`src/rtl/rsm_pkg.sv`:
```
// rsm_pkg: shared state encoding, instruction field constants and decode helper for the RSM controller
package rsm_pkg;
  typedef enum logic [2:0] {WAIT, DECODE, GET_A, GET_B, ALU, WRITE_REG, WRITE_IMM} state_t;
  localparam logic [2:0] OPC_MOV = 3'b110;
  localparam logic [2:0] OPC_ALU = 3'b101;
  localparam logic [1:0] OP_ADD = 2'b00;
  localparam logic [1:0] OP_CMP = 2'b01;
  localparam logic [1:0] OP_AND = 2'b10;
  localparam logic [1:0] OP_MVN = 2'b11;
  localparam logic [1:0] OP_MOVI = 2'b10;
  localparam logic [1:0] OP_MOVR = 2'b00;
  localparam logic [2:0] NSEL_NONE = 3'b000;
  localparam logic [2:0] NSEL_RM = 3'b001;
  localparam logic [2:0] NSEL_RD = 3'b010;
  localparam logic [2:0] NSEL_RN = 3'b100;
  localparam logic [1:0] VSEL_C = 2'b00;
  localparam logic [1:0] VSEL_PC = 2'b01;
  localparam logic [1:0] VSEL_IMM8 = 2'b10;
  localparam logic [1:0] VSEL_MDATA = 2'b11;
  function automatic state_t decode_next(input logic [2:0] opc, input logic [1:0] o);
    return {opc, o} == {OPC_MOV, OP_MOVI} ? WRITE_IMM :
           ({opc, o} == {OPC_MOV, OP_MOVR} || {opc, o} == {OPC_ALU, OP_MVN}) ? GET_B :
           opc == OPC_ALU ? GET_A : WAIT;
  endfunction
endpackage

```
`src/rtl/rsm_controller.sv`:
```
// rsm_controller: SRM sequencing FSM; in clk/reset_n/s/opcode/op, out nsel/vsel/asel/bsel/loada/loadb/loadc/loads/write/w/illegal
module rsm_controller
  import rsm_pkg::*;
#(
  parameter bit ILLEGAL_STICKY = 1'b1
) (
  input  logic       clk,
  input  logic       reset_n,
  input  logic       s,
  input  logic [2:0] opcode,
  input  logic [1:0] op,
  output logic [2:0] nsel,
  output logic [1:0] vsel,
  output logic       asel,
  output logic       bsel,
  output logic       loada,
  output logic       loadb,
  output logic       loadc,
  output logic       loads,
  output logic       write,
  output logic       w,
  output logic       illegal
);
  state_t state, next;
  logic is_cmp, is_unary, bad;
  assign is_cmp = {opcode, op} == {OPC_ALU, OP_CMP};
  assign is_unary = {opcode, op} == {OPC_MOV, OP_MOVR} || {opcode, op} == {OPC_ALU, OP_MVN};
  assign bad = decode_next(opcode, op) == WAIT;
  always_comb begin
    next = state;
    case (state)
      WAIT:    next = s ? DECODE : WAIT;
      DECODE:  next = decode_next(opcode, op);
      GET_A:   next = GET_B;
      GET_B:   next = ALU;
      ALU:     next = is_cmp ? WAIT : WRITE_REG;
      default: next = WAIT;
    endcase
  end
  always_comb begin
    nsel = (state == GET_A || state == WRITE_IMM) ? NSEL_RN :
           state == GET_B ? NSEL_RM :
           state == WRITE_REG ? NSEL_RD : NSEL_NONE;
    vsel = state == WRITE_IMM ? VSEL_IMM8 : VSEL_C;
    asel = state == ALU && is_unary;
    bsel = 1'b0;
    loada = state == GET_A;
    loadb = state == GET_B;
    loadc = state == ALU && !is_cmp;
    loads = state == ALU && is_cmp;
    write = state == WRITE_REG || state == WRITE_IMM;
    w = state == WAIT;
  end
  // sticky mode holds the flag until the next accepted start; pulse mode lets it drop after one cycle
  always_ff @(posedge clk or negedge reset_n) begin
    if (!reset_n) begin
      state <= WAIT;
      illegal <= 1'b0;
    end else begin
      state <= next;
      illegal <= (state == DECODE && bad) | (ILLEGAL_STICKY && illegal && !(state == WAIT && s));
    end
  end
endmodule

```
`config.mk`:
```
export PLATFORM = asap7
export DESIGN_NAME = rsm_controller
export DESIGN_NICKNAME = d
export VERILOG_FILES = /design/src/rtl/rsm_pkg.sv /design/src/rtl/rsm_controller.sv
export SDC_FILE = /design/constraint.sdc
export NUM_CORES = 1
export LEC_CHECK = 0
export BUFFER_PORTS_ARGS = -buffer_cell BUFx2_ASAP7_75t_R
export CORE_AREA = 1 1 5.1 5.3
export CORNER = BC
export CTS_BUF_LIST = BUFx8_ASAP7_75t_R
export CTS_CLUSTER_DIAMETER = 8
export DETAILED_ROUTE_END_ITERATION = 10
export DIE_AREA = 0 0 6.1 6.3
export HOLD_SLACK_MARGIN = 2.0
export PLACE_DENSITY = 0.74
export SLEW_MARGIN = 20
export SYNTH_ARGS = -nofsm -noshare
export SYNTH_HDL_FRONTEND = slang
export SYNTH_SLANG_ARGS = --single-unit
```
`constraint.sdc`:
```
# times in ps, capacitances in fF
create_clock -name clk -period 290 [get_ports clk]
set_input_delay 58 -clock clk [delete_from_list [all_inputs] [get_ports clk]]
set_output_delay 58 -clock clk [all_outputs]
set_load 0.5 [all_outputs]
```
==> results of run 1 <==
-- worst paths after layout --
check                              startpoint                 end  slack (ps)  cells after the start
max in group asynchronous             reset_n   illegal$_DFF_PN0_         259                      1
min                                   reset_n  state[0]$_DFF_PN0_          22                      1
min in group clk            illegal$_DFF_PN0_   illegal$_DFF_PN0_          51                      2
max reg2reg                state[0]$_DFF_PN0_  state[0]$_DFF_PN0_         140                      4
max                        state[0]$_DFF_PN0_                asel          57                      5
min reg2reg                 illegal$_DFF_PN0_   illegal$_DFF_PN0_          51                      2
-- worst max-delay path: cells and delay by family (launching register included) --
family / cells / cell delay [ps]
buffers and inverters: 2 / 23
flip-flops: 1 / 64
AO/OA/AOI/OAI: 1 / 16
AND/OR/NAND/NOR: 2 / 39
-- cells by family (layout without fill, tap and decap cells) --
family          count (synthesis)  in the layout  share of synthesized area
simple gates                   22             22                      0.386
buf+inv                        15             31                      0.177
compound gates                 10             10                      0.170
flops                           4              4                      0.252
other cells                     2              6                     0.0146
-- sequential cells by signal (all words and copies together), names as in the netlist --
signal,cells
state,3
illegal,1
-- power groups by stage --
stage / sequential, mW / clock [mW] / combinational (mW)
2_1_floorplan: 0.0394 / 0 / 0.100
3_3_place_gp: 0.0572 / 0 / 0.0959
3_5_place_dp: 0.0573 / 0 / 0.0964
4_1_cts: 0.0568 / 0.0564 / 0.0967
5_1_grt: 0.0582 / 0.0583 / 0.101
6_report: 0.0567 / 0.0562 / 0.0957
-- cell type report --
| cell class | instances | area [µm²] | area share |
|---|---|---|---|
| Clock buffer | 3 | 0.525 | 0.0625 |
| Inverter | 9 | 0.496 | 0.0590 |
| Multi-Input combinational cell | 32 | 3.34 | 0.398 |
| Sequential cell | 4 | 1.52 | 0.181 |
| Tap cell | 30 | 0.875 | 0.104 |
| Tie cell | 6 | 0.262 | 0.0313 |
| Timing Repair Buffer | 19 | 1.39 | 0.165 |
-- layout by cell type (no fill, tap or decap), types with 2 or more instances in the layout --
cell type	n
AND2x2	3
AND3x1	6
AND4x1	2
AO21x1	4
AOI21x1	2
BUFx2	19
BUFx8	3
DFFASRHQNx1	4
INVx1	6
NAND2x1	2
OA211x2	2
OA21x2	2
OR3x2	2
TIEHIx1	4
TIELOx1	2
-- layer usage --
metal / vias up / global-route usage / share of wire
M1: 210 / - / -
M2: 252 / 0.0740 / 0.29
M3: 35 / 0.0683 / 0.46
M4: 14 / 0.0298 / 0.16
M5: 0 / 0.0359 / 0.080
M6: 0 / 0 / 0
M7: - / 0 / 0
-- stage by stage --
stage,hold slack [ps],setup WS [ps],area (µm²),std cells,util
finish,21.6,57.1,8.40,103,0.512
CTS,21.9,57.0,8.40,103,0.512
global placement,50.5,79.9,7.87,100,0.480
global route,21.7,51.2,8.40,103,0.512
floorplan,41.1,110,6.18,57,-
detailed placement,50.7,79.1,7.87,100,0.480
==> impl_results.md, run 1 <==
* Slowest cell on the critical path: DFFASRHQNx1
* Max Clk Rate at 4290 MHz
* Internal Pwr Total at 138 µW
* Async SR Flop Fraction at 1.00
* Highest cell delay on the worst timing path at 64 ps
* Tmin final at 233 ps
* M4 WL at 18 µm
* H-tree depth at 1
* Total gr overflow at 0
* Share of cells above drive strength 1 at 0.521
* # setup viols final at 0
* VDD IR max at 5.73 mV
* Max-slew violation count at 0
* PostCTS Resize Cnt at 0
* Crit end category: output pin
* Flop pwr share at 0.272
* Via count of the first global-routing pass at 529
* Largest area contributor in the netlist: DFFASRHQNx1
* Switching Share at 0.338
* Chip width at 6.10 µm
* TritonCTS clock tree: done
* Leakage at 4.64 nW
* Final period util at 0.803
* Row cnt at 15
* Total Routing Usage GR at 0.0414
* Avg Cell Area, Syn at 0.113 µm²
* Wl on M2 at 32 µm
* CTS root buf: BUFx8
* Final Wtd Congestion at 0.479
* Vias at 511
* Largest net degree at the start of global routing at 10
* Clk sinks at 4
* Logic gate share of total power at 0.459
* Core footprint at 16.4 µm²
* CP Launch Type: register
* Die H at 6.30 µm
* Final hold vios at 0
* Number of fillers in the final layout at 104
* Leading post-synthesis cells by cell area: DFFASRHQNx1 (25%), AND3x1 (8.7%), AO21x1 (5.8%)
* Antenna-violating nets left at 0
* WL M3 at 52 µm
* Post-Synthesis Cell Area at 6.01 µm²
* Worst-margin pin slew at 64.2 ps
* Seq cells post-synth at 4
* Synthesized instance count at 53
* CP max FO at 8
* Crit-path cells: INVx5 -> OR3x2 -> NOR2x1 -> OA21x2 -> BUFx2
* Min-delay worst type: primary input to async pin
* Setup CP Type: register to output pin
* Most frequent cells after synthesis: AND3x1 (6), INVx1 (6), AO21x1 (4), DFFASRHQNx1 (4)
* Power Total at 209 µW
* First-pass DRT Iterations at 2
* WL/cell at 1.09 µm
* Sequential area share after synthesis at 0.252
* Worst path arrival time at 175 ps
* WP data required at 232 ps
* Nets at 83
* Worst-path clk slew at 7 ps
* # port buffers at 19
* DRC errors left at 0
* Placed wire-length estimate at 96.1 µm
* Clock Power Share at 0.269
* Die area at 38.4 µm²
* Worst clock skew at 0.535 ps
* Clock Latency Late Sink at 31 ps
* Max-cap violations at 0
* Antenna diodes at 0
* Synth warn at 1
* Initial core utilization at 0.366
* Status: finished clean
* I/O Pins at 22
* Synth-to-Final Area Change at 39.8%
* Pwr per Cell Area at 24800 nW/µm²
* Hold_buf cts at 0
* Num CTS Buffers at 3
* Max-Slew Margin vs Limit at 0.799
* Clock tree buffer depth at 2
* Top_reg_cell synth: DFFASRHQNx1
* Drt total wl at 112 µm
* Share of the synthesized area in the top cell type at 0.252
* Switching power at 70.5 µW
* Via-to-Cell Ratio at 4.96
* Total negative slack at 0 ps
* Setup Buffers After CTS at 0
* DR iter-0 viols at 17
* First-pass GRT wire length at 198 µm
* Distinct cell type count of the synthesized netlist at 27
* RSZ-0062 raised after global routing: no
(Power assumes the default switching activity.)
==> run 2: changes to the inputs <==
- PLACE_DENSITY: 0.74 -> 0.77
- clock period: 290 -> 210 ps (I/O delays scaled with it)
==> impl_results.md, run 2 (synthesis results as in run 1) <==
* Status: finished clean
* Min-delay worst type: primary input to async pin
* # port buffers at 19
* Max FFs per register at 3
* Largest registers: state: 3 flops, illegal: 1 flops
* Setup Buffers After CTS at 0
* CTS root buf: BUFx8
* Max-slew violation count at 0
* DR iter-0 viols at 12
* Num CTS Buffers at 3
* Clk sinks at 4
* WL/cell at 1.11 µm
* I/O Pins at 22
* First-pass DRT Iterations at 2
* Switching power at 100 µW
* Largest net degree at the start of global routing at 10
* Hold_buf cts at 0
* Crit end category: output pin
* Clock tree buffer depth at 2
* Nets at 85
* H-tree depth at 1
* Via count of the first global-routing pass at 522
* Worst clock skew at 0.567 ps
* First-pass GRT wire length at 200 µm
* PostCTS Resize Cnt at 0
* Most common cell after layout, fill and taps aside: BUFx2
* Total Routing Usage GR at 0.0391
* Final hold vios at 0
* Area of the multi-input gates at 3.34 µm²
* Vias at 552
* Core footprint at 16.4 µm²
* Highest cell delay on the worst timing path at 58 ps
* Share of cells above drive strength 1 at 0.533
* Final Wtd Congestion at 0.477
* Commonest non-fill, non-tap cells in the layout: BUFx2 (19), INVx1 (6), AND3x1 (6)
* Via-to-Cell Ratio at 5.26
* Flop pwr share at 0.224
* Die H at 6.30 µm
* Total gr overflow at 0
* Fin util at 0.523
* Placed wire-length estimate at 100 µm
* Die area at 38.4 µm²
* VDD IR max at 9.69 mV
* Tmin final at 204 ps
* TritonCTS clock tree: done
* DRC errors left at 0
* Antenna diodes at 0
* Chip width at 6.10 µm
* Min Hold Slack at 5.83 ps
* CP Launch Type: register
* Register area at 1.52 µm²
* Worst-path clk slew at 7 ps
* Row cnt at 15
* Final period util at 0.973
* Worst-margin pin slew at 49.3 ps
* Internal Pwr Total at 197 µW
* Total negative slack at 0 ps
* CP max FO at 9
* Clock Power Share at 0.260
* Max-cap violations at 0
* Drt total wl at 117 µm
* Initial core utilization at 0.366
* Max-Slew Margin vs Limit at 0.846
* Final std cells w/o fill at 105
* Power Total at 297 µW
* Leakage at 4.84 nW
* Switching Share at 0.336
* # setup viols final at 0
* Slowest cell on the critical path: DFFASRHQNx1
* Logic gate share of total power at 0.517
* Setup CP Type: register to output pin
* Clock Latency Late Sink at 30 ps
* Worst path arrival time at 162 ps
* Reg with most FFs: state
* Post-Place Cells at 102
* Synth-to-Final Area Change at 42.7%
* WP data required at 168 ps
* Number of fillers in the final layout at 105
* Max Clk Rate at 4890 MHz
* Pwr per Cell Area at 34700 nW/µm²
* RSZ-0062 raised after global routing: no
* Antenna-violating nets left at 0
* Crit-path cells: OR3x2 -> NOR2x1 -> OA21x2 -> BUFx2
[run 2: cell types whose count changed in the layout (fill, tap and decap cells not counted)]
cell   previous run  this run
BUFx3             0         2
[run 2: final timing paths]
kind                                     from            endpoint  slack (ps)  depth (start not counted)
min in group clk                    opcode[2]  state[1]$_DFF_PN0_          47                          4
max in group asynchronous             reset_n  state[1]$_DFF_PN0_         195                          1
min reg2reg                 illegal$_DFF_PN0_   illegal$_DFF_PN0_          50                          2
max reg2reg                state[1]$_DFF_PN0_  state[0]$_DFF_PN0_          70                          4
min                                   reset_n  state[0]$_DFF_PN0_           6                          1
max                        state[2]$_DFF_PN0_                asel           6                          4
[run 2: per-stage QoR]
stage | instance area (µm²) | worst slack (ps)
after floorplan | 6.18 | 53.4
after global placement | 8.05 | 32.1
after detailed placement | 8.05 | 31.2
after CTS | 8.57 | 5.95
after global routing | 8.57 | 2.14
final | 8.57 | 5.61
[run 2: layout make-up]
cell class | instances | area share
inverter | 9 | 0.0578
tie | 6 | 0.0306
sequential | 4 | 0.177
clock buffer | 3 | 0.0612
timing repair buffer | 21 | 0.182
multi-input combinational | 32 | 0.389
tap | 30 | 0.102
[run 2: layer usage]
metal	GRT usage	wire length (µm)
M2	0.0802	40
M3	0.0683	53
M4	0.0287	17
M5	0.0174	6
M6	0	0
M7	0	0
[run 2: power groups by stage]
stage	Combinational [mW]	Sequential (mW)	Clock (mW)
finish	0.154	0.0665	0.0773
CTS	0.155	0.0665	0.0774
global route	0.162	0.0675	0.0793
detailed placement	0.154	0.0670	0
floorplan	0.138	0.0543	0
global placement	0.154	0.0669	0
[run 2: critical path, delay by kind of cell (launching register included)]
family | cells | cell delay (ps)
AO/OA/AOI/OAI | 1 | 16
buffers and inverters | 1 | 12
flip-flops | 1 | 58
AND/OR/NAND/NOR | 2 | 45
==> run 3: changes to the inputs <==
==> constraint.sdc (replaced) <==
# times in ps, capacitances in fF
create_clock -name clk -period 210 [get_ports clk]
set_input_delay 10.5 -clock clk [delete_from_list [all_inputs] [get_ports clk]]
set_output_delay 10.5 -clock clk [all_outputs]
set_load 0.5 [all_outputs]
==> impl_results.md, run 3 (synthesis results as in run 1) <==
* Antenna-violating nets left at 0
* Tmin final at 185 ps
* Max FFs per register at 3
* Max-Slew Margin vs Limit at 0.800
* Dpl cell area at 7.87 µm²
* Clock tree buffer depth at 2
* Number of fillers in the final layout at 120
* FF-to-FF End: state[0]$_DFF_PN0_
* Vias at 515
* Max-slew violation count at 0
* Flop pwr share at 0.269
* Largest registers: state: 3 flops, illegal: 1 flops
* Worst clock skew at 0.592 ps
* Total negative slack at 0 ps
* Worst-path clk slew at 7 ps
* First-pass DRT Iterations at 2
* WL/cell at 1.17 µm
* Via-to-Cell Ratio at 4.86
* Leakage at 4.77 nW
* Largest net degree at the start of global routing at 10
* Share of cells above drive strength 1 at 0.539
* Final hold vios at 0
* Min-delay worst type: primary input to async pin
* Area of the multi-input gates at 3.34 µm²
* Final Wtd Congestion at 0.469
* Drt total wl at 124 µm
* Core footprint at 16.4 µm²
* Worst-margin pin slew at 64.0 ps
* Reg with most FFs: state
* Nets at 86
* Logic gate share of total power at 0.463
* End point of the critical path: asel
* CP Launch Type: register
* Via count of the first global-routing pass at 519
* RSZ-0062 raised after global routing: no
* I/O Pins at 22
* Initial core utilization at 0.366
* Status: finished clean
* Row cnt at 15
* CP max FO at 8
* H-tree depth at 1
* Chip width at 6.10 µm
* # port buffers at 19
* Setup CP Type: register to output pin
* WP data required at 200 ps
* Switching Share at 0.342
* Switching power at 99.6 µW
* Num CTS Buffers at 3
* VDD IR max at 7.70 mV
* Internal Pwr Total at 192 µW
* CTS root buf: BUFx8
* # setup viols final at 0
* RR Startpoint: state[0]$_DFF_PN0_
* Total Routing Usage GR at 0.0416
* DR iter-0 viols at 5
* Reg2Reg Depth at 4
* Pwr per Cell Area at 33800 nW/µm²
* Clock Latency Late Sink at 31 ps
* TritonCTS clock tree: done
* Worst path arrival time at 175 ps
* Final period util at 0.882
* Die area at 38.4 µm²
* Synth-to-Final Area Change at 43.4%
* Worst reg-to-reg setup slack at 59 ps
* Max Clk Rate at 5400 MHz
* Most common cell after layout, fill and taps aside: BUFx2
* Max-cap violations at 0
* Crit end category: output pin
* Antenna diodes at 0
* Setup crit start: state[0]$_DFF_PN0_
* Post-route design area at 8.62 µm²
* Commonest non-fill, non-tap cells in the layout: BUFx2 (22), INVx1 (6), AND3x1 (6)
* Register area at 1.52 µm²
* DRC errors left at 0
* Placed wire-length estimate at 101 µm
* Clock Power Share at 0.268
* Die H at 6.30 µm
* Clk sinks at 4
* First-pass GRT wire length at 202 µm
* Total gr overflow at 0
[run 3: cell count changes in the layout (fill, tap and decap cells not counted), sizes merged]
cell,before,now
BUF,24,25
[run 3: power groups by stage]
stage | registers (mW) | logic, mW | clock network (mW)
after floorplan | 0.0543 | 0.138 | 0
after global placement | 0.0776 | 0.134 | 0
after detailed placement | 0.0784 | 0.134 | 0
after CTS | 0.0781 | 0.136 | 0.0787
after global routing | 0.0799 | 0.142 | 0.0810
final | 0.0783 | 0.135 | 0.0781
[run 3: cell type report]
cell class                      count  area share
Clock buffer                        3      0.0609
Inverter                            9      0.0575
Multi-Input combinational cell     32       0.387
Sequential cell                     4       0.176
Tap cell                           30       0.102
Tie cell                            6      0.0305
Timing Repair Buffer               22       0.186
[run 3: metrics by stage]
| stage | power, mW | setup slack (ps) | utilization | cells | hold WS, ps |
|---|---|---|---|---|---|
| after global placement | 0.212 | 58.1 | 0.480 | 100 | 7.38 |
| after global routing | 0.303 | 20.6 | 0.525 | 106 | 9.16 |
| after CTS | 0.293 | 25.5 | 0.525 | 106 | 8.05 |
| final | 0.291 | 24.8 | 0.525 | 106 | 8.83 |
| after detailed placement | 0.213 | 58.5 | 0.480 | 100 | 7.81 |
| after floorplan | 0.193 | 78.8 | - | 57 | -6.40 |
[run 3: metal layers]
layer  up-vias  track usage  wire, µm
M4          10       0.0229        13
M1         216            -         -
M3          32       0.0740        58
M2         257       0.0761        44
M5           0       0.0337         8
M6           0            0         0
M7           -            0         0
[run 3: worst min-delay path by stage]
stage	startpoint	to	slack (ps)	cells after the start
6_report	reset_n	state[1]$_DFF_PN0_	9	4
5_1_grt	reset_n	state[1]$_DFF_PN0_	9	4
4_1_cts	reset_n	state[1]$_DFF_PN0_	8	4
3_5_place_dp	reset_n	illegal$_DFF_PN0_	8	1
3_3_place_gp	reset_n	illegal$_DFF_PN0_	7	1
2_1_floorplan	reset_n	illegal$_DFF_PN0_	-6	0
[run 3: worst max-delay path, cell delays in order, from the launching register on]
cell and delay [ps]:
DFFASRHQNx1 65, INVx5 11, OR3x2 30, NOR2x1 8, OA21x2 16, BUFx2 12
[run 3: repair_timing]
item,in CTS,in global routing
resized for setup,0,0
endpoints found under the hold margin,4,0
setup buffers,0,0
endpoints found under the setup margin,0,0
hold buffers,3,0
